==> src/rtl/mips_control_muldiv_sequencer_if.sv <==
// EX-stage <-> HI/LO multiply/divide unit bus: issue, flush, HI/LO read requests,
// and the unit's interlock, busy flag and architectural HI/LO values.
interface mips_control_muldiv_sequencer_if #(
  parameter int WIDTH = 32
) ();
  logic             start;
  logic [2:0]       op;
  logic [WIDTH-1:0] operandA;
  logic [WIDTH-1:0] operandB;
  logic             flush;
  logic             readHi;
  logic             readLo;
  logic             stall;
  logic             busy;
  logic [WIDTH-1:0] hi;
  logic [WIDTH-1:0] lo;

  modport master (
    output start, op, operandA, operandB, flush, readHi, readLo,
    input  stall, busy, hi, lo
  );

  modport slave (
    input  start, op, operandA, operandB, flush, readHi, readLo,
    output stall, busy, hi, lo
  );
endinterface

==> src/rtl/mips_control_muldiv_sequencer.sv <==
// HI/LO multiply/divide sequencer: radix-2 shift-add multiply and restoring divide,
// one iteration per clock, with sign fixup and ownership of architectural HI/LO.
module mips_control_muldiv_sequencer #(
  parameter int WIDTH = 32
) (
  input  logic                           clock,
  input  logic                           reset,
  mips_control_muldiv_sequencer_if.slave bus
);

  localparam int CNT_W = $clog2(WIDTH) + 1;
  localparam logic [CNT_W-1:0] LAST_ITER = CNT_W'(WIDTH - 1);

  localparam logic [2:0] OP_MTHI = 3'd4;
  localparam logic [2:0] OP_MTLO = 3'd5;

  typedef enum logic [1:0] {
    IDLE  = 2'd0,
    BUSY  = 2'd1,
    FIXUP = 2'd2
  } state_t;

  state_t           state;
  logic [CNT_W-1:0] count;
  logic             busy_q;
  logic [WIDTH-1:0] hi_q;
  logic [WIDTH-1:0] lo_q;

  // Working registers: acc_hi/acc_lo hold partial product or remainder/quotient,
  // opb holds the multiplicand or divisor magnitude.
  logic [WIDTH-1:0] acc_hi;
  logic [WIDTH-1:0] acc_lo;
  logic [WIDTH-1:0] opb;
  logic [WIDTH-1:0] raw_a;
  logic             is_div;
  logic             neg_q;
  logic             neg_r;
  logic             div_zero;

  function automatic logic [WIDTH-1:0] abs_val(input logic [WIDTH-1:0] v,
                                               input logic             sgn);
    return (sgn && v[WIDTH-1]) ? -v : v;
  endfunction

  function automatic logic [WIDTH-1:0] neg_narrow(input logic [WIDTH-1:0] v,
                                                  input logic             en);
    return en ? -v : v;
  endfunction

  function automatic logic [2*WIDTH-1:0] neg_wide(input logic [2*WIDTH-1:0] v,
                                                  input logic               en);
    return en ? -v : v;
  endfunction

  logic             is_arith;
  logic             signed_op;
  logic             div_op;
  logic             a_neg;
  logic             b_neg;
  logic [WIDTH-1:0] abs_a;
  logic [WIDTH-1:0] abs_b;

  always_comb begin
    is_arith  = !bus.op[2];
    signed_op = !bus.op[2] && !bus.op[0];
    div_op    = bus.op[1];
    a_neg     = signed_op && bus.operandA[WIDTH-1];
    b_neg     = signed_op && bus.operandB[WIDTH-1];
    abs_a     = abs_val(bus.operandA, signed_op);
    abs_b     = abs_val(bus.operandB, signed_op);
  end

  logic [WIDTH:0]   mul_sum;
  logic [WIDTH-1:0] mul_hi_nx;
  logic [WIDTH-1:0] mul_lo_nx;
  logic [WIDTH:0]   div_shift;
  logic [WIDTH:0]   div_trial;
  logic             div_ok;
  logic [WIDTH-1:0] div_hi_nx;
  logic [WIDTH-1:0] div_lo_nx;

  // One iteration: add-and-shift-right for multiply; shift-left, trial subtract for divide.
  always_comb begin
    mul_sum   = {1'b0, acc_hi} + (acc_lo[0] ? {1'b0, opb} : {(WIDTH+1){1'b0}});
    mul_hi_nx = mul_sum[WIDTH:1];
    mul_lo_nx = {mul_sum[0], acc_lo[WIDTH-1:1]};
    div_shift = {acc_hi, acc_lo[WIDTH-1]};
    div_trial = div_shift - {1'b0, opb};
    div_ok    = !div_trial[WIDTH];
    div_hi_nx = div_ok ? div_trial[WIDTH-1:0] : div_shift[WIDTH-1:0];
    div_lo_nx = {acc_lo[WIDTH-2:0], div_ok};
  end

  logic [2*WIDTH-1:0] fix_prod;
  logic [WIDTH-1:0]   fix_hi;
  logic [WIDTH-1:0]   fix_lo;

  // Divide by zero skips sign correction: quotient all ones, remainder = dividend as issued.
  always_comb begin
    fix_prod = neg_wide({acc_hi, acc_lo}, neg_q);
    fix_hi   = fix_prod[2*WIDTH-1:WIDTH];
    fix_lo   = fix_prod[WIDTH-1:0];
    if (is_div) begin
      if (div_zero) begin
        fix_hi = raw_a;
        fix_lo = '1;
      end else begin
        fix_hi = neg_narrow(acc_hi, neg_r);
        fix_lo = neg_narrow(acc_lo, neg_q);
      end
    end
  end

  always_ff @(posedge clock or negedge reset) begin
    if (!reset) begin
      state    <= IDLE;
      count    <= '0;
      busy_q   <= 1'b0;
      hi_q     <= '0;
      lo_q     <= '0;
      acc_hi   <= '0;
      acc_lo   <= '0;
      opb      <= '0;
      raw_a    <= '0;
      is_div   <= 1'b0;
      neg_q    <= 1'b0;
      neg_r    <= 1'b0;
      div_zero <= 1'b0;
    end else begin
      unique case (state)
        IDLE: begin
          if (bus.start && !bus.flush) begin
            if (is_arith) begin
              state    <= BUSY;
              busy_q   <= 1'b1;
              count    <= '0;
              acc_hi   <= '0;
              acc_lo   <= div_op ? abs_a : abs_b;
              opb      <= div_op ? abs_b : abs_a;
              raw_a    <= bus.operandA;
              is_div   <= div_op;
              neg_q    <= a_neg ^ b_neg;
              neg_r    <= a_neg;
              div_zero <= div_op && (bus.operandB == '0);
            end else if (bus.op == OP_MTHI) begin
              hi_q <= bus.operandA;
            end else if (bus.op == OP_MTLO) begin
              lo_q <= bus.operandA;
            end
          end
        end
        BUSY: begin
          if (bus.flush) begin
            state  <= IDLE;
            busy_q <= 1'b0;
          end else begin
            acc_hi <= is_div ? div_hi_nx : mul_hi_nx;
            acc_lo <= is_div ? div_lo_nx : mul_lo_nx;
            count  <= count + CNT_W'(1);
            if (count == LAST_ITER) state <= FIXUP;
          end
        end
        FIXUP: begin
          state  <= IDLE;
          busy_q <= 1'b0;
          if (!bus.flush) begin
            hi_q <= fix_hi;
            lo_q <= fix_lo;
          end
        end
        default: begin
          state  <= IDLE;
          busy_q <= 1'b0;
        end
      endcase
    end
  end

  assign bus.busy  = busy_q;
  assign bus.hi    = hi_q;
  assign bus.lo    = lo_q;
  assign bus.stall = busy_q && (bus.start || bus.readHi || bus.readLo);

endmodule

==> src/flat_wrapper.sv <==
// flat-port wrapper written by rule: the top's interface ports become plain ports
module mips_control_muldiv_sequencer_flat 
#(
  parameter int WIDTH = 32
)
  (clock, reset, bus_start, bus_op, bus_operandA, bus_operandB, bus_flush, bus_readHi, bus_readLo, bus_stall, bus_busy, bus_hi, bus_lo);
  mips_control_muldiv_sequencer_if #(.WIDTH(WIDTH)) bus_i ();
  input  logic clock;
  input  logic reset;
  input wire logic [$bits(bus_i.start)-1:0] bus_start;
  input wire logic [$bits(bus_i.op)-1:0] bus_op;
  input wire logic [$bits(bus_i.operandA)-1:0] bus_operandA;
  input wire logic [$bits(bus_i.operandB)-1:0] bus_operandB;
  input wire logic [$bits(bus_i.flush)-1:0] bus_flush;
  input wire logic [$bits(bus_i.readHi)-1:0] bus_readHi;
  input wire logic [$bits(bus_i.readLo)-1:0] bus_readLo;
  output wire logic [$bits(bus_i.stall)-1:0] bus_stall;
  output wire logic [$bits(bus_i.busy)-1:0] bus_busy;
  output wire logic [$bits(bus_i.hi)-1:0] bus_hi;
  output wire logic [$bits(bus_i.lo)-1:0] bus_lo;
  assign bus_i.start = bus_start;
  assign bus_i.op = bus_op;
  assign bus_i.operandA = bus_operandA;
  assign bus_i.operandB = bus_operandB;
  assign bus_i.flush = bus_flush;
  assign bus_i.readHi = bus_readHi;
  assign bus_i.readLo = bus_readLo;
  assign bus_stall = bus_i.stall;
  assign bus_busy = bus_i.busy;
  assign bus_hi = bus_i.hi;
  assign bus_lo = bus_i.lo;
  mips_control_muldiv_sequencer #(.WIDTH(WIDTH)) u_core (.clock(clock), .reset(reset), .bus(bus_i));
endmodule
==> config.mk <==
export PLATFORM = ihp-sg13g2
export DESIGN_NAME = mips_control_muldiv_sequencer_flat
export DESIGN_NICKNAME = d
export VERILOG_FILES = /design/src/rtl/mips_control_muldiv_sequencer_if.sv /design/src/rtl/mips_control_muldiv_sequencer.sv /design/src/flat_wrapper.sv
export SDC_FILE = /design/constraint.sdc
export NUM_CORES = 1
export LEC_CHECK = 0
export BUFFER_PORTS_ARGS = -buffer_cell sg13g2_buf_2
export CAP_MARGIN = 20
export CORE_UTILIZATION = 65
export CTS_BUF_LIST = sg13g2_buf_4
export CTS_CLUSTER_DIAMETER = 50
export DETAILED_ROUTE_END_ITERATION = 10
export HOLD_SLACK_MARGIN = 0.05
export PLACE_DENSITY = 0.86
export SYNTH_ARGS = -nofsm -noshare
export SYNTH_HDL_FRONTEND = slang
export SYNTH_SLANG_ARGS = --single-unit
==> constraint.sdc <==
create_clock -name clock -period 3.8 [get_ports clock]
set_clock_uncertainty 0.05 [all_clocks]
set_input_delay 0.76 -clock clock [delete_from_list [all_inputs] [get_ports clock]]
set_output_delay 0.76 -clock clock [all_outputs]
set_load 0.02 [all_outputs]
==> ihp-sg13g2_excerpts/config.mk <==
# Some lines of ihp-sg13g2/config.mk
# The design's config.mk overrides what is set with ?=.
export DONT_USE_CELLS += \
sg13g2_lgcp_1 \
sg13g2_sighold \
sg13g2_slgcp_1 \
sg13g2_dfrbp_2
export MIN_ROUTING_LAYER    ?= Metal2
export MAX_ROUTING_LAYER    ?= Metal5
==> ihp-sg13g2_excerpts/tech.lef <==
# Some lines of ihp-sg13g2/lef/sg13g2_tech.lef
LAYER Metal1
  TYPE ROUTING ;
  DIRECTION HORIZONTAL ;
  PITCH 0.42 ;
  WIDTH 0.16 ;
END Metal1
LAYER Metal2
  TYPE ROUTING ;
  DIRECTION VERTICAL ;
  PITCH 0.48 ;
  WIDTH 0.20 ;
END Metal2
LAYER Metal3
  TYPE ROUTING ;
  DIRECTION HORIZONTAL ;
  PITCH 0.42 ;
  WIDTH 0.20 ;
END Metal3
LAYER Metal4
  TYPE ROUTING ;
  DIRECTION VERTICAL ;
  PITCH 0.48 ;
  WIDTH 0.20 ;
END Metal4
LAYER Metal5
  TYPE ROUTING ;
  DIRECTION HORIZONTAL ;
  PITCH 0.42 ;
  WIDTH 0.20 ;
END Metal5
# Some lines of ihp-sg13g2/lef/sg13g2_stdcell.lef
SITE CoreSite
  CLASS CORE ;
  SIZE 0.48 BY 3.78 ;
END CoreSite
==> ihp-sg13g2_excerpts/setRC.tcl <==
# Some lines of ihp-sg13g2/setRC.tcl
# Resistance in kohm and capacitance in pF, per um of wire. Final timing uses extracted values instead.
set_layer_rc -layer Metal2 -resistance 2.53519E-03 -capacitance 1.69121E-04
set_layer_rc -layer Metal3 -resistance 1.54329E-03 -capacitance 1.82832E-04
set_layer_rc -layer Metal4 -resistance 6.31424E-04 -capacitance 1.66454E-04
set_layer_rc -layer Metal5 -resistance 6.84051E-04 -capacitance 8.57431E-05
set_wire_rc -signal -resistance 2.07259E-03 -capacitance 1.73072E-04
set_wire_rc -clock -resistance 2.48603E-03 -capacitance 1.44812E-04
==> ihp-sg13g2_excerpts/cells.lib <==
/* Excerpt of the cell library that the flow read, with its values unchanged. Cells: for some kinds
   of gate, the type with the most total area after synthesis of run 1. It also covers part of the
   worst setup path after synthesis of run 1. Delay tables are given for some arcs of that path, cut
   to the rows and columns near its slews and loads. Of an arc's conditions, only those that set its
   delay on the path are kept. Other cells, attributes and tables are omitted. */
/* ihp-sg13g2/lib/sg13g2_stdcell_typ_1p20V_25C.lib */
library (sg13g2_stdcell_typ_1p20V_25C) {
  delay_model : table_lookup;
  capacitive_load_unit (1,pf);
  leakage_power_unit : "1pW";
  time_unit : "1ns";
  voltage_unit : "1V";
  input_threshold_pct_fall : 50;
  input_threshold_pct_rise : 50;
  nom_temperature : 25;
  nom_voltage : 1.2;
  output_threshold_pct_fall : 50;
  output_threshold_pct_rise : 50;
  slew_lower_threshold_pct_fall : 20;
  slew_lower_threshold_pct_rise : 20;
  slew_upper_threshold_pct_fall : 80;
  slew_upper_threshold_pct_rise : 80;
  operating_conditions (sg13g2_stdcell_typ_1p20V_25C) {
    process : 1;
    temperature : 25;
    voltage : 1.2;
  }
  lu_table_template (TIMING_DELAY_7x7ds1) {
    variable_1 : input_net_transition;
    variable_2 : total_output_net_capacitance;
  }
  cell (sg13g2_a21oi_1) {
    area : 9.072;
    cell_leakage_power : 114.477;
    pin (Y) {
      direction : "output";
      function : "!((A1*A2)+B1)";
    }
    pin (A1) {
      direction : "input";
      capacitance : 0.00301392;
    }
    pin (A2) {
      direction : "input";
      capacitance : 0.00304949;
    }
    pin (B1) {
      direction : "input";
      capacitance : 0.00287829;
    }
  }
  cell (sg13g2_a22oi_1) {
    area : 10.8486;
    pin (Y) {
      direction : "output";
      function : "!((A1*A2)+(B1*B2))";
      timing () {
        related_pin : "A2";
        timing_sense : negative_unate;
        timing_type : combinational;
        when : "(A1 * B1)";
        cell_fall (TIMING_DELAY_7x7ds1) {
          index_1 ("0.0966, 0.174");
          index_2 ("0.001, 0.0234");
          values ( \
            "0.0785711, 0.180684", \
            "0.0991092, 0.213344" \
          );
        }
      }
    }
    pin (A1) {
      direction : "input";
      capacitance : 0.00310361;
    }
    pin (A2) {
      direction : "input";
      capacitance : 0.00309569;
    }
    pin (B1) {
      direction : "input";
      capacitance : 0.00303787;
    }
    pin (B2) {
      direction : "input";
      capacitance : 0.00301539;
    }
  }
  cell (sg13g2_buf_1) {
    area : 7.2576;
    pin (X) {
      direction : "output";
      function : "A";
      timing () {
        related_pin : "A";
        timing_sense : positive_unate;
        timing_type : combinational;
        cell_fall (TIMING_DELAY_7x7ds1) {
          index_1 ("0.0186, 0.0966");
          index_2 ("0.001, 0.0234");
          values ( \
            "0.0526983, 0.107891", \
            "0.0854813, 0.142136" \
          );
        }
      }
    }
    pin (A) {
      direction : "input";
      capacitance : 0.00226339;
    }
  }
  cell (sg13g2_dfrbpq_1) {
    area : 48.9888;
    cell_leakage_power : 510.516;
    pin (Q) {
      direction : "output";
      function : "IQ";
    }
    pin (CLK) {
      direction : "input";
      capacitance : 0.00276968;
    }
    pin (D) {
      direction : "input";
      capacitance : 0.00141962;
    }
    pin (RESET_B) {
      direction : "input";
      capacitance : 0.00508666;
    }
    ff (IQ,IQN) {
      clear : "RESET_B'";
      clocked_on : "CLK";
      next_state : "D";
    }
  }
  cell (sg13g2_nand2_1) {
    area : 7.2576;
    cell_leakage_power : 81.2456;
    pin (Y) {
      direction : "output";
      function : "!(A*B)";
    }
    pin (A) {
      direction : "input";
      capacitance : 0.00288593;
    }
    pin (B) {
      direction : "input";
      capacitance : 0.00297812;
    }
  }
  cell (sg13g2_nand3_1) {
    area : 9.072;
    pin (Y) {
      direction : "output";
      function : "!(A*B*C)";
      timing () {
        related_pin : "A";
        timing_sense : negative_unate;
        timing_type : combinational;
        cell_fall (TIMING_DELAY_7x7ds1) {
          index_1 ("0.0186, 0.0966, 0.174");
          index_2 ("0.001, 0.0234");
          values ( \
            "0.0439296, 0.180243", \
            "0.0694206, 0.217081", \
            "0.0856332, 0.252329" \
          );
        }
      }
    }
    pin (A) {
      direction : "input";
      capacitance : 0.00287977;
    }
    pin (B) {
      direction : "input";
      capacitance : 0.00300949;
    }
    pin (C) {
      direction : "input";
      capacitance : 0.00297917;
    }
  }
  cell (sg13g2_nor4_1) {
    area : 10.8864;
    pin (Y) {
      direction : "output";
      function : "!(A+B+C+D)";
      timing () {
        related_pin : "A";
        timing_sense : negative_unate;
        timing_type : combinational;
        cell_rise (TIMING_DELAY_7x7ds1) {
          index_1 ("0.0186, 0.0966");
          index_2 ("0.001, 0.0234");
          values ( \
            "0.11587, 0.382602", \
            "0.141161, 0.408673" \
          );
        }
      }
    }
    pin (A) {
      direction : "input";
      capacitance : 0.00298675;
    }
    pin (B) {
      direction : "input";
      capacitance : 0.003003;
    }
    pin (C) {
      direction : "input";
      capacitance : 0.00297233;
    }
    pin (D) {
      direction : "input";
      capacitance : 0.00283259;
    }
  }
  cell (sg13g2_o21ai_1) {
    area : 9.072;
    cell_leakage_power : 126.64;
    pin (Y) {
      direction : "output";
      function : "!((A1+A2)*B1)";
    }
    pin (A1) {
      direction : "input";
      capacitance : 0.00337155;
    }
    pin (A2) {
      direction : "input";
      capacitance : 0.0033406;
    }
    pin (B1) {
      direction : "input";
      capacitance : 0.00320963;
    }
  }
  cell (sg13g2_or4_1) {
    area : 14.5152;
    pin (X) {
      direction : "output";
      function : "(A+B+C+D)";
      timing () {
        related_pin : "C";
        timing_sense : positive_unate;
        timing_type : combinational;
        cell_fall (TIMING_DELAY_7x7ds1) {
          index_1 ("0.0186, 0.0966");
          index_2 ("0.001, 0.0234");
          values ( \
            "0.166238, 0.252877", \
            "0.191865, 0.279143" \
          );
        }
      }
    }
    pin (A) {
      direction : "input";
      capacitance : 0.00258785;
    }
    pin (B) {
      direction : "input";
      capacitance : 0.00249715;
    }
    pin (C) {
      direction : "input";
      capacitance : 0.00246439;
    }
    pin (D) {
      direction : "input";
      capacitance : 0.00238229;
    }
  }
  cell (sg13g2_xnor2_1) {
    area : 14.5152;
    cell_leakage_power : 194.767;
    pin (Y) {
      direction : "output";
      function : "!(A^B)";
      timing () {
        related_pin : "B";
        timing_sense : positive_unate;
        timing_type : combinational;
        when : "A";
        cell_rise (TIMING_DELAY_7x7ds1) {
          index_1 ("0.0186, 0.0966");
          index_2 ("0.001, 0.0234");
          values ( \
            "0.0680719, 0.134896", \
            "0.100331, 0.168662" \
          );
        }
      }
    }
    pin (A) {
      direction : "input";
      capacitance : 0.00562179;
    }
    pin (B) {
      direction : "input";
      capacitance : 0.00508831;
    }
  }
}
# ---- Cells and area after synthesis of run 1, for the excerpt's cell types
# cell_type count total_area_um2
set synth_cells_by_type {}
lappend synth_cells_by_type {dfrbpq_1 205 10042.7}
lappend synth_cells_by_type {xnor2_1 205 2975.6}
lappend synth_cells_by_type {o21ai_1 322 2921.2}
lappend synth_cells_by_type {nand2_1 300 2177.3}
lappend synth_cells_by_type {a21oi_1 224 2032.1}
lappend synth_cells_by_type {buf_1 267 1937.8}
lappend synth_cells_by_type {a22oi_1 57 618.4}
lappend synth_cells_by_type {nand3_1 61 553.4}
lappend synth_cells_by_type {nor4_1 24 261.3}
lappend synth_cells_by_type {or4_1 14 203.2}
lappend synth_cells_by_type {{other types (25)} 916 9402.2}
lappend synth_cells_by_type {{all cells} 2595 33125.2}

# ---- Worst setup path after synthesis of run 1, arc by arc
# Ideal clock, no wire load.
dict set report synth_path_start {
  path_kind {input -> register}
  input_arrival_ns 0.7600
}
# cell_type arc edge_in_out input_transition_ns fanout output_load_pF arc_delay_ns
set synth_path_arcs {}
lappend synth_path_arcs {buf_2 {A -> X} {fall -> fall} 0.0000 4 0.0150 0.0712}
lappend synth_path_arcs {nor4_1 {A -> Y} {fall -> rise} 0.0355 3 0.0081 0.2062}
lappend synth_path_arcs {and4_1 {C -> X} {rise -> rise} 0.1963 2 0.0061 0.2098}
lappend synth_path_arcs {nand2_1 {B -> Y} {rise -> fall} 0.0527 4 0.0112 0.0909}
lappend synth_path_arcs {or4_1 {C -> X} {fall -> fall} 0.0773 1 0.0026 0.1916}
lappend synth_path_arcs {buf_2 {A -> X} {fall -> fall} 0.0409 4 0.0143 0.0894}
lappend synth_path_arcs {nor3_2 {B -> Y} {fall -> rise} 0.0356 4 0.0118 0.1184}
lappend synth_path_arcs {nand3_1 {A -> Y} {rise -> fall} 0.1127 1 0.0022 0.0812}
lappend synth_path_arcs {buf_1 {A -> X} {fall -> fall} 0.0621 4 0.0111 0.0963}
lappend synth_path_arcs {or4_1 {D -> X} {fall -> fall} 0.0449 1 0.0022 0.1542}
lappend synth_path_arcs {buf_1 {A -> X} {fall -> fall} 0.0396 3 0.0083 0.0797}
lappend synth_path_arcs {o21ai_1 {A2 -> Y} {fall -> rise} 0.0362 1 0.0051 0.0944}
lappend synth_path_arcs {xnor2_1 {B -> Y} {rise -> rise} 0.0889 2 0.0061 0.1126}
lappend synth_path_arcs {nor2_1 {B -> Y} {rise -> fall} 0.0899 1 0.0028 0.0473}
lappend synth_path_arcs {a221oi_1 {C1 -> Y} {fall -> rise} 0.0317 2 0.0067 0.1081}
lappend synth_path_arcs {a22oi_1 {A2 -> Y} {rise -> fall} 0.1533 1 0.0055 0.1158}
lappend synth_path_arcs {nand2_2 {B -> Y} {fall -> rise} 0.0816 1 0.0014 0.0448}
dict set report synth_capture {
  t_arrival_ns 2.6716
  required_ns 3.6314
  setup_slack_ns 0.9598
}

==> metrics.md, run 1 <==
| Metric | Value |
|---|---|
| Startpoint types | register |
| CTS Hold Bufs | 0 |
| H-tree Lvls | 3 |
| FP Rows | between 50 and 60 |
| Vias in the first global route | around 18000 |
| Synth warn | 1 |
| Non-Filler Instances | 2758 |
| Unrepaired setup endpoints after global routing | no |
| CTS tree | built |
| Clk pwr share | 0.124 |
| Clock Path Buffers | 3 |
| Synth-to-Final Area Change | 4.60% |
| Initial core utilization | 0.660 |
| Sw Ratio | 0.385 |
| CP Class | reg -> reg |
| Max VDD drop | 6.54 mV |
| Max Freq | 304 MHz |
| Post-DP HPWL | 66.3 mm |
| Largest net degree at the start of global routing | 9 |
| Hold slack | 0.242 ns |
| Die area | 68000 um2 |
| Initial drt markers | 1816 |
| Internal | 5.80 mW |
| Comb power frac | 0.449 |
| Net Switching | between 3 and 4 mW |
| I/O pins | 139 |
| Min Tclk post-route | 3.29 ns |
| Root Buffer | buf_4 |
| Filler cells | 2476 |
| Setup crit end kind | register |
| # nets final | 2807 |
| Total negative slack | 0 ns |
| PortBufs | 138 |
| CP Data Required Time | between 4 and 5 ns |
| Postcts setup bufs | 0 |
| Post-synth top flop | dfrbpq_1 |
| Total vias in the final route | 19500 |
| Num tapcells | 0 |
| Seq. cell area | about 10000 um2 |
| Core footprint | 50200 um2 |
| Post-CTS sizing | 0 |
| Arr. time, crit path | 3.50 ns |
| Placer congestion estimate | 0.579 |
| Post-placement cell count | approximately 2700 |
| Slew HR | 0.748 |
| Tot GR Track Use | 0.154 |
| Post-Route WL | 81.7 mm |
| Clock Latency Late Sink | around 0.40 ns |
| Sequential area share after synthesis | 0.303 |
| Initial antenna violation count | 0 |
| Cell variety after synth | 35 |
| Final hold vios | 0 |
| Reg clk slew, reported paths | 0.05 ns |
| Die H | 261 um |
| Post-DR vias/cell | 7.06 |
| Register bit total from synthesis | 205 |
| Status | completed |
| Total CTS buffers | 45 |
| Lkg Pwr | 1160 nW |
| Seq pwr share | 0.427 |
| Mapped Cells | about 2600 |
| Share of cells above drive strength 1 | 0.0801 |
| Final Setup Violations | 0 |
| Antenna-violating nets left | 0 |
| Worst min path class | reg -> reg |
| Die W | 261 um |
| Area of the multi-input gates | between 15000 and 20000 um2 |
| Synthesized Nets | 2668 |
| Post-route clock period utilization | 0.865 |
| Synthesized area per cell | around 13 um2 |
| # clock sinks | 205 |
| Worst-path cell chain | or4_1 -> nor4_2 -> nand4_1 -> nor4_2 -> nand3_1 -> nand2b_1 -> or3_1 -> buf_1 -> buf_1 -> buf_1 -> o21ai_1 -> xnor2_1 -> o21ai_1 -> o21ai_1 |
| WL per Instance | 29.6 um |
| Worst Tran Pin Value | roughly 0.63 ns |
| Worst path max stage delay | 0.37 ns |
| DRC Markers | 0 |
| Max-fanout violation count | 0 |
| DRT Pass-1 Iters | 5 |
| P per Cell Area | 272 nW/um2 |
| Diodes inserted | 0 |
| Critical-path top delay cell | nor4_2 |
| CP Max Fanout | 8 |
| Slew Limit Fails | 0 |
| First-pass GRT wire length | 126 mm |
| Grt ovf | 0 |
| Mapped Area | 33100 um2 |
| Max_cap viols | 0 |
## cell usage after synthesis, types with 14 or more instances
master | instances | area share
xnor2_1 | 205 | 0.090
a22oi_1 | 57 | 0.019
xor2_1 | 72 | 0.032
inv_1 | 94 | 0.015
buf_2 | 35 | 0.0096
nor2b_1 | 26 | 0.0071
a21oi_1 | 224 | 0.061
nand4_1 | 19 | 0.0062
or4_1 | 14 | 0.0061
mux2_1 | 37 | 0.020
nor2_1 | 213 | 0.047
dfrbpq_1 | 205 | 0.30
a21o_1 | 52 | 0.020
nor3_1 | 69 | 0.019
a221oi_1 | 69 | 0.030
nand2b_1 | 72 | 0.020
or2_1 | 34 | 0.0093
o21ai_1 | 322 | 0.088
buf_1 | 267 | 0.058
nor4_1 | 24 | 0.0079
buf_4 | 23 | 0.010
nand2_1 | 300 | 0.066
and2_1 | 45 | 0.012
nand3_1 | 61 | 0.017
## cells in the final DEF (no fill, tap or decap), drive strengths merged, types with 69 or more instances in the layout
cell and instances:
a21oi 225, a221oi 69, buf 472, dfrbpq 205
inv 116, nand2 301, nand2b 73, nor2 213
nor3 74, o21ai 322, xnor2 205, xor2 72
## stage by stage
step	setup slack (ns)	total power [mW]	instance area, um2	util
floorplan	0.960	7.23	33100	-
global placement	0.539	7.99	33700	0.671
detailed placement	0.458	8.15	33700	0.671
CTS	0.631	9.29	34700	0.690
global route	0.291	9.91	34700	0.690
finish	0.511	9.43	34700	0.690
## worst paths after layout
| kind | start | to | slack, ns | depth (start not counted) |
|---|---|---|---|---|
| max in group asynchronous | reset | u_core.bus.lo[2] | 2.13 | 5 |
| hold / removal | u_core.raw_a[23] | u_core.raw_a[23] | 0.24 | 2 |
| hold reg to reg | u_core.raw_a[23] | u_core.raw_a[23] | 0.24 | 2 |
| setup / recovery | u_core.acc_lo[0] | u_core.bus.hi[3] | 0.51 | 14 |
| min in group asynchronous | reset | u_core.opb[31] | 0.76 | 2 |
| setup reg to reg | u_core.acc_lo[0] | u_core.bus.hi[3] | 0.51 | 14 |
## cells by family after synthesis
family | Yosys count | synth area share
mux | 37 | 0.0203
simple gates | 926 | 0.238
compound gates | 725 | 0.219
flops | 205 | 0.303
buf+inv | 425 | 0.0985
xor+xnor | 277 | 0.121
## power groups by stage
stage | registers, mW | logic [mW] | clock network, mW
6_report | 4.02 | 4.23 | 1.17
5_1_grt | 4.07 | 4.60 | 1.25
4_1_cts | 4.01 | 4.13 | 1.16
3_5_place_dp | 4.04 | 4.10 | 0
3_3_place_gp | 4.02 | 3.96 | 0
2_1_floorplan | 3.81 | 3.43 | 0
## per-layer routing
| layer | up-vias | wire [um] | GRT usage |
|---|---|---|---|
| Metal5 | - | 516 | 0.00222 |
| Metal4 | 35 | 7780 | 0.0137 |
| Metal3 | 1230 | 36200 | 0.242 |
| Metal2 | 9004 | 37200 | 0.374 |
| Metal1 | 9211 | - | - |
## final cells by class
class                      count  share of cell area
sequential                   205               0.290
clock buffer                  49              0.0205
timing repair buffer         423              0.0960
multi-input combinational   1965               0.572
inverter                      94              0.0148
clock inverter                22             0.00686
## critical path: cells and delay by family, from the launching register on
| kind | cells | cell delay, ns |
|---|---|---|
| flip-flops | 1 | 0.31 |
| AO/OA/AOI/OAI | 3 | 0.36 |
| XOR/XNOR | 1 | 0.14 |
| buffers and inverters | 3 | 0.53 |
| AND/OR/NAND/NOR | 7 | 1.77 |
## flip-flops by register name (all words and copies together), names as in the netlist
name	cells
u_core.is_div	1
u_core.bus.lo	32
u_core.bus.busy	1
u_core.state	2
u_core.neg_r	1
u_core.raw_a	32
u_core.neg_q	1
u_core.count	6
u_core.bus.hi	32
u_core.div_zero	1
u_core.opb	32
u_core.acc_lo	32
u_core.acc_hi	32
Note: power is estimated with default switching activity, not from simulation.
==> run 2: changes to the inputs <==
--- a/config.mk
+++ b/config.mk
@@ -12,7 +12,8 @@
 export CTS_CLUSTER_DIAMETER = 50
 export DETAILED_ROUTE_END_ITERATION = 10
 export HOLD_SLACK_MARGIN = 0.05
-export PLACE_DENSITY = 0.86
+export PLACE_DENSITY_LB_ADDON = 0.2
+export SKIP_CTS_REPAIR_TIMING = 1
 export SYNTH_ARGS = -nofsm -noshare
 export SYNTH_HDL_FRONTEND = slang
 export SYNTH_SLANG_ARGS = --single-unit
==> metrics.md, run 2 (same netlist as run 1, synthesis figures left out) <==
| Metric | Value |
|---|---|
| CTS tree | built (unchanged) |
| Clock Latency Late Sink | 0.41 ns (was 0.40 ns) |
| Max Freq | 314 MHz (was 304 MHz) |
| Total negative slack | 0 ns (unchanged) |
| CP Max Fanout | 8 (unchanged) |
| Worst-path cell chain | buf_1 -> a221oi_1 -> nor4_1 -> or4_1 -> nand3_1 -> a21oi_1 -> nor4_1 -> nor4_1 -> nor3_2 -> xnor2_1 -> buf_1 -> nand2_1 -> xor2_1 -> o21ai_1 (was or4_1 -> nor4_2 -> nand4_1 -> nor4_2 -> nand3_1 -> nand2b_1 -> or3_1 -> buf_1 -> buf_1 -> buf_1 -> o21ai_1 -> xnor2_1 -> o21ai_1 -> o21ai_1) |
| Share of cells above drive strength 1 | 0.0792 (was 0.0801) |
| Die H | 261 um (unchanged) |
| Core footprint | 50200 um2 (unchanged) |
| Initial antenna violation count | 0 (unchanged) |
| WL Metal3 | 37.5 mm (was 36.2 mm) |
| P per Cell Area | 271 nW/um2 (was 272 nW/um2) |
| Worst path max stage delay | 0.34 ns (was 0.37 ns) |
| Num tapcells | 0 (unchanged) |
| I/O pins | 139 (unchanged) |
| Post-Route WL | 81.7 mm (about the same) |
| FP Rows | 59 (unchanged) |
| Synth-to-Final Area Change | 4.47% (was 4.60%) |
| DRC Markers | 0 (unchanged) |
| Die area | 68000 um2 (unchanged) |
| First-pass GRT wire length | 125 mm (was 126 mm) |
| # nets final | 2805 (was 2807) |
| Total vias in the final route | 19000 (was 19500) |
| Filler cells | 2579 (was 2476) |
| DRT Pass-1 Iters | 7 (was 5) |
| Lkg Pwr | 1140 nW (was 1160 nW) |
| Slew Limit Fails | 0 (unchanged) |
| Vias in the first global route | 18200 (was 18300) |
| Largest net degree at the start of global routing | 9 (unchanged) |
| Die W | 261 um (unchanged) |
| Clock Path Buffers | 3 (unchanged) |
| # clock sinks | 205 (unchanged) |
| Commonest non-fill, non-tap cell in the layout | o21ai_1 (unchanged) |
| Post-DP HPWL | 66.0 mm (was 66.3 mm) |
| Routed Metal2 length | 37.0 mm (was 37.2 mm) |
| Grt ovf | 0 (unchanged) |
| Initial drt markers | 1800 (was 1816) |
| Root Buffer | buf_4 (unchanged) |
| Unrepaired setup endpoints after global routing | no (unchanged) |
| Max-fanout violation count | 0 (unchanged) |
| Max VDD drop | 11.6 mV (was 6.54 mV) |
| Min Tclk post-route | 3.19 ns (was 3.29 ns) |
| Final Setup Violations | 0 (unchanged) |
| Post-route clock period utilization | 0.839 (was 0.865) |
| Initial core utilization | 0.660 (unchanged) |
| Diodes inserted | 0 (unchanged) |
| Tot GR Track Use | 0.154 (about the same) |
| Slew HR | 0.792 (was 0.748) |
| H-tree Lvls | 3 (unchanged) |
| Placer congestion estimate | 0.552 (was 0.579) |
| Startpoint types | register (unchanged) |
| WL per Instance | 29.6 um (about the same) |
| Worst Tran Pin Value | 0.521 ns (was 0.632 ns) |
| Setup crit end kind | register (unchanged) |
| Hold slack | 0.236 ns (was 0.242 ns) |
| Worst min path class | reg -> reg (unchanged) |
| Post-DR vias/cell | 6.91 (was 7.06) |
| Top Layer Used | Metal5 (unchanged) |
| CP most frequent cell | nor4_1 |
| Critical-path top delay cell | a221oi_1 (was nor4_2) |
| Worst path bufs/invs | 2 (was 3) |
| Max_cap viols | 0 (unchanged) |
| Commonest non-fill, non-tap cells in the layout | o21ai_1 (322), nand2_1 (300), buf_1 (282), a21oi_1 (224), nor2_1 (213) (was o21ai_1 (322), nand2_1 (300), buf_1 (281), a21oi_1 (224), nor2_1 (213)) |
| CP delay by family, top | simple AND/OR/NAND/NOR gates (unchanged) |
| Total CTS buffers | 46 (was 45) |
| Arr. time, crit path | 3.38 ns (was 3.50 ns) |
| Antenna-violating nets left | 0 (unchanged) |
| Reg clk slew, reported paths | 0.05 ns (about the same) |
| Final hold vios | 0 (unchanged) |
| Routed wl Metal4 | 7.03 mm (was 7.78 mm) |
| PortBufs | 138 (unchanged) |
| Status | completed (unchanged) |
| CP Data Required Time | 4.00 ns (was 4.02 ns) |
| CP Class | reg -> reg (unchanged) |
-- run 2: cell types whose count changed in the layout (fill, tap and decap cells not counted) --
| cell | previous run | this run |
|---|---|---|
| inv_2 | 1 | 5 |
| inv_4 | 12 | 9 |
| buf_2 | 142 | 138 |
| inv_1 | 99 | 97 |
| buf_1 | 281 | 282 |
-- run 2: final timing paths --
| path | slack, ns | depth (start not counted) | start | to |
|---|---|---|---|---|
| min in group asynchronous | 0.74 | 2 | reset | u_core.state[0] |
| worst max register to register | 0.61 | 14 | u_core.acc_hi[1] | u_core.acc_hi[14] |
| worst min register to register | 0.24 | 2 | u_core.raw_a[2] | u_core.raw_a[2] |
| max in group asynchronous | 2.11 | 5 | reset | u_core.bus.hi[3] |
| worst max-delay path | 0.61 | 14 | u_core.acc_hi[1] | u_core.acc_hi[14] |
| worst min-delay path | 0.24 | 2 | u_core.raw_a[2] | u_core.raw_a[2] |
-- run 2: power breakdown --
| group | total (mW) | switching, mW | internal, mW |
|---|---|---|---|
| logic | 4.18 | 2.53 | 1.66 |
| registers | 4.03 | 0.432 | 3.60 |
| clock network | 1.17 | 0.638 | 0.527 |
| total | 9.38 | 3.60 | 5.78 |
-- run 2: metal layers --
metal,vias to the layer above,GRT usage
Metal4,13,0.0118
Metal2,8765,0.367
Metal1,9209,-
Metal5,-,0
Metal3,1036,0.251
-- run 2: cell type report --
cell class	instances	area, um2	area share
Clock buffer	49	711	0.0206
Clock inverter	21	223	0.00645
Inverter	94	512	0.0148
Multi-Input combinational cell	1965	19800	0.573
Sequential cell	205	10000	0.290
Timing Repair Buffer	420	3300	0.0953
-- run 2: worst register-to-register path: stages (launching register included) --
cell,delay (ns)
dfrbpq_1,0.25
buf_1,0.18
a221oi_1,0.34
nor4_1,0.09
or4_1,0.31
nand3_1,0.19
a21oi_1,0.15
nor4_1,0.28
nor4_1,0.14
nor3_2,0.16
xnor2_1,0.31
buf_1,0.25
nand2_1,0.10
xor2_1,0.11
o21ai_1,0.13
-- run 2: stage by stage --
step                cell area [um2]  setup slack, ns  std cells  total power, mW  utilization
global route                  34600            0.414       2754             9.89        0.689
floorplan                     33100            0.960       2595             7.23            -
global placement              33700            0.518       2684             8.00        0.671
finish                        34600            0.613       2754             9.38        0.689
detailed placement            33700            0.504       2684             8.12        0.671
CTS                           34600            0.672       2754             9.27        0.689
==> run 3: changes to the inputs <==
--- a/config.mk
+++ b/config.mk
@@ -7,7 +7,7 @@
 export LEC_CHECK = 0
 export BUFFER_PORTS_ARGS = -buffer_cell sg13g2_buf_2
 export CAP_MARGIN = 20
-export CORE_UTILIZATION = 65
+export CORE_UTILIZATION = 57
 export CTS_BUF_LIST = sg13g2_buf_4
 export CTS_CLUSTER_DIAMETER = 50
 export DETAILED_ROUTE_END_ITERATION = 10
==> constraint.sdc (replaced) <==
create_clock -name clock -period 2.85 [get_ports clock]
set_clock_uncertainty 0.05 [all_clocks]
set_input_delay 0.57 -clock clock [delete_from_list [all_inputs] [get_ports clock]]
set_output_delay 0.57 -clock clock [all_outputs]
set_load 0.02 [all_outputs]
==> metrics.md, run 3 (same netlist as run 1, synthesis figures left out) <==
| Metric | Value |
|---|---|
| Status | completed (unchanged) |
| Commonest non-fill, non-tap cells in the layout | buf_1 (323), o21ai_1 (322), nand2_1 (300), a21oi_1 (223), nor2_1 (213) (was o21ai_1 (322), nand2_1 (300), buf_1 (282), a21oi_1 (224), nor2_1 (213)) |
| Share of cells above drive strength 1 | 0.0881 (was 0.0792) |
| Worst path bufs/invs | 3 (was 2) |
| Slew HR | 0.813 (was 0.792) |
| Diodes inserted | 0 (unchanged) |
| Stages on worst setup path | 14 (unchanged) |
| DRT Pass-1 Iters | 5 (was 7) |
| Clock Latency Late Sink | 0.40 ns (was 0.41 ns) |
| Min Tclk post-route | 2.67 ns (was 3.19 ns) |
| Post-DP HPWL | 68.5 mm (was 66.0 mm) |
| Hold endpoint | u_core.raw_a[1] (was u_core.raw_a[2]) |
| Filler cells | 3234 (was 2579) |
| Max-fanout violation count | 0 (unchanged) |
| FP Rows | 63 (was 59) |
| Num tapcells | 0 (unchanged) |
| Final Setup Violations | 0 (unchanged) |
| Largest net degree at the start of global routing | 9 (unchanged) |
| Core footprint | 57300 um2 (was 50200 um2) |
| Vias in the first global route | 18400 (was 18200) |
| Root Buffer | buf_4 (unchanged) |
| Post-DR vias/cell | 6.83 (was 6.91) |
| Initial antenna violation count | 0 (unchanged) |
| Clock Path Buffers | 3 (unchanged) |
| Max Freq | 375 MHz (was 314 MHz) |
| Placer congestion estimate | 0.576 (was 0.552) |
| Max_cap viols | 0 (unchanged) |
| First-pass GRT wire length | 128 mm (was 125 mm) |
| Worst path max stage delay | 0.28 ns (was 0.34 ns) |
| Routed wl Metal4 | 6.25 mm (was 7.03 mm) |
| Lkg Pwr | 1520 nW (was 1140 nW) |
| Worst-path cell chain | or4_1 -> nor4_2 -> nand4_1 -> nor4_2 -> buf_2 -> nand3_1 -> nand2b_1 -> or3_1 -> buf_2 -> buf_4 -> o21ai_1 -> xnor2_1 -> o21ai_1 -> o21ai_1 (was buf_1 -> a221oi_1 -> nor4_1 -> or4_1 -> nand3_1 -> a21oi_1 -> nor4_1 -> nor4_1 -> nor3_2 -> xnor2_1 -> buf_1 -> nand2_1 -> xor2_1 -> o21ai_1) |
| CTS tree | built (unchanged) |
| Die H | 276 um (was 261 um) |
| Hold Path Depth | 2 (unchanged) |
| Grt ovf | 0 (unchanged) |
| Post-Route WL | 83.9 mm (was 81.7 mm) |
| Die area | 76200 um2 (was 68000 um2) |
| Tot GR Track Use | 0.142 (was 0.154) |
| I/O pins | 139 (unchanged) |
| Max VDD drop | 23.2 mV (was 11.6 mV) |
| Post-placement cell count | 2747 (was 2684) |
| Antenna-violating nets left | 0 (unchanged) |
| CP Max Fanout | 8 (unchanged) |
| Worst min path class | reg -> reg (unchanged) |
| Die W | 276 um (was 261 um) |
| Initial core utilization | 0.578 (was 0.660) |
| PortBufs | 138 (unchanged) |
| Reg2Reg Setup Slack | 0.18 ns (was 0.61 ns) |
| Total CTS buffers | 46 (unchanged) |
| Final hold vios | 0 (unchanged) |
| CP delay by family, top | simple AND/OR/NAND/NOR gates (unchanged) |
| Post-route cell area | 35200 um2 (was 34600 um2) |
| CP Data Required Time | 3.07 ns (was 4.00 ns) |
| WL per Instance | 29.7 um (was 29.6 um) |
| Arr. time, crit path | 2.88 ns (was 3.38 ns) |
| Post-route clock period utilization | 0.935 (was 0.839) |
| Reg2reg start | u_core.acc_lo[3] (was u_core.acc_hi[1]) |
| WL Metal3 | 38.7 mm (was 37.5 mm) |
| Commonest non-fill, non-tap cell in the layout | buf_1 (was o21ai_1) |
| Startpoint types | register (unchanged) |
| Routed Metal2 length | 39.0 mm (was 37.0 mm) |
| DRC Markers | 0 (unchanged) |
| Synth-to-Final Area Change | 6.37% (was 4.47%) |
| Critical-path top delay cell | or4_1 (was a221oi_1) |
| Slew Limit Fails | 0 (unchanged) |
| Non-Filler Instances | 2825 (was 2754) |
| P per Cell Area | 361 nW/um2 (was 271 nW/um2) |
| Total vias in the final route | 19300 (was 19000) |
| Reg clk slew, reported paths | 0.05 ns (about the same) |
| Crit Reg-Reg Endpoint | u_core.bus.hi[6] (was u_core.acc_hi[14]) |
| CP Class | reg -> reg (unchanged) |
| # clock sinks | 205 (unchanged) |
| Worst Tran Pin Value | 0.469 ns (was 0.521 ns) |
| Setup crit end kind | register (unchanged) |
| H-tree Lvls | 3 (unchanged) |
| Total negative slack | 0 ns (unchanged) |
| Initial drt markers | 1808 (was 1800) |
| Hold Crit Start | u_core.raw_a[1] (was u_core.raw_a[2]) |
| # nets final | 2873 (was 2805) |
| CP most frequent cell | o21ai_1 (was nor4_1) |
| Placement Cell Area | 34200 um2 (was 33700 um2) |
| Worst R2R Path Depth | 14 (unchanged) |
[run 3: cell count changes in the layout (fill, tap and decap cells not counted), sizes merged]
cell and change:
inv +3, buf +68
[run 3: final cells by class]
cell class / instances / area [um2] / area share
inverter: 94 / 512 / 0.0145
sequential: 205 / 10000 / 0.285
multi-input combinational: 1965 / 19800 / 0.563
clock buffer: 49 / 711 / 0.0202
timing repair buffer: 488 / 3900 / 0.111
clock inverter: 24 / 223 / 0.00633
[run 3: how the worst max path moves through the flow]
stage	from	slack, ns	end
floorplan	bus_operandB[1]	0.20	u_core.acc_lo[30]
global placement	bus_operandA[1]	0.04	u_core.acc_lo[25]
detailed placement	bus_operandA[1]	-0.04	u_core.acc_lo[25]
CTS	u_core.acc_hi[12]	0.12	u_core.acc_hi[26]
global route	u_core.acc_hi[4]	-0.01	u_core.bus.hi[31]
finish	u_core.acc_lo[3]	0.18	u_core.bus.hi[6]
[run 3: worst reg2reg max path, stage by stage (launching register included)]
cell and delay [ns]:
dfrbpq_1 0.23, or4_1 0.29, nor4_2 0.18, nand4_1 0.25, nor4_2 0.13, buf_2 0.13, nand3_1 0.13, nand2b_1 0.14
or3_1 0.27, buf_2 0.17, buf_4 0.12, o21ai_1 0.12, xnor2_1 0.12, o21ai_1 0.12, o21ai_1 0.10
[run 3: where the power goes]
group | internal, mW | switching (mW) | total [mW]
Combinational | 2.36 | 3.44 | 5.80
Clock | 0.698 | 0.839 | 1.54
Sequential | 4.80 | 0.574 | 5.37
Total | 7.85 | 4.85 | 12.7
[run 3: per-layer routing]
| metal | track usage | part of all wire |
|---|---|---|
| Metal2 | 0.336 | 0.46 |
| Metal3 | 0.233 | 0.46 |
| Metal4 | 0.00867 | 0.074 |
| Metal5 | 0 | 0.00093 |
[run 3: stage by stage]
step	util	total power, mW	setup WS (ns)	hold WS (ns)
floorplan	-	9.65	0.200	0.210
global placement	0.598	10.8	0.0384	0.220
detailed placement	0.598	11.0	-0.0431	0.225
CTS	0.614	12.5	0.124	0.239
global route	0.615	13.4	-0.0141	0.248
finish	0.615	12.7	0.185	0.238
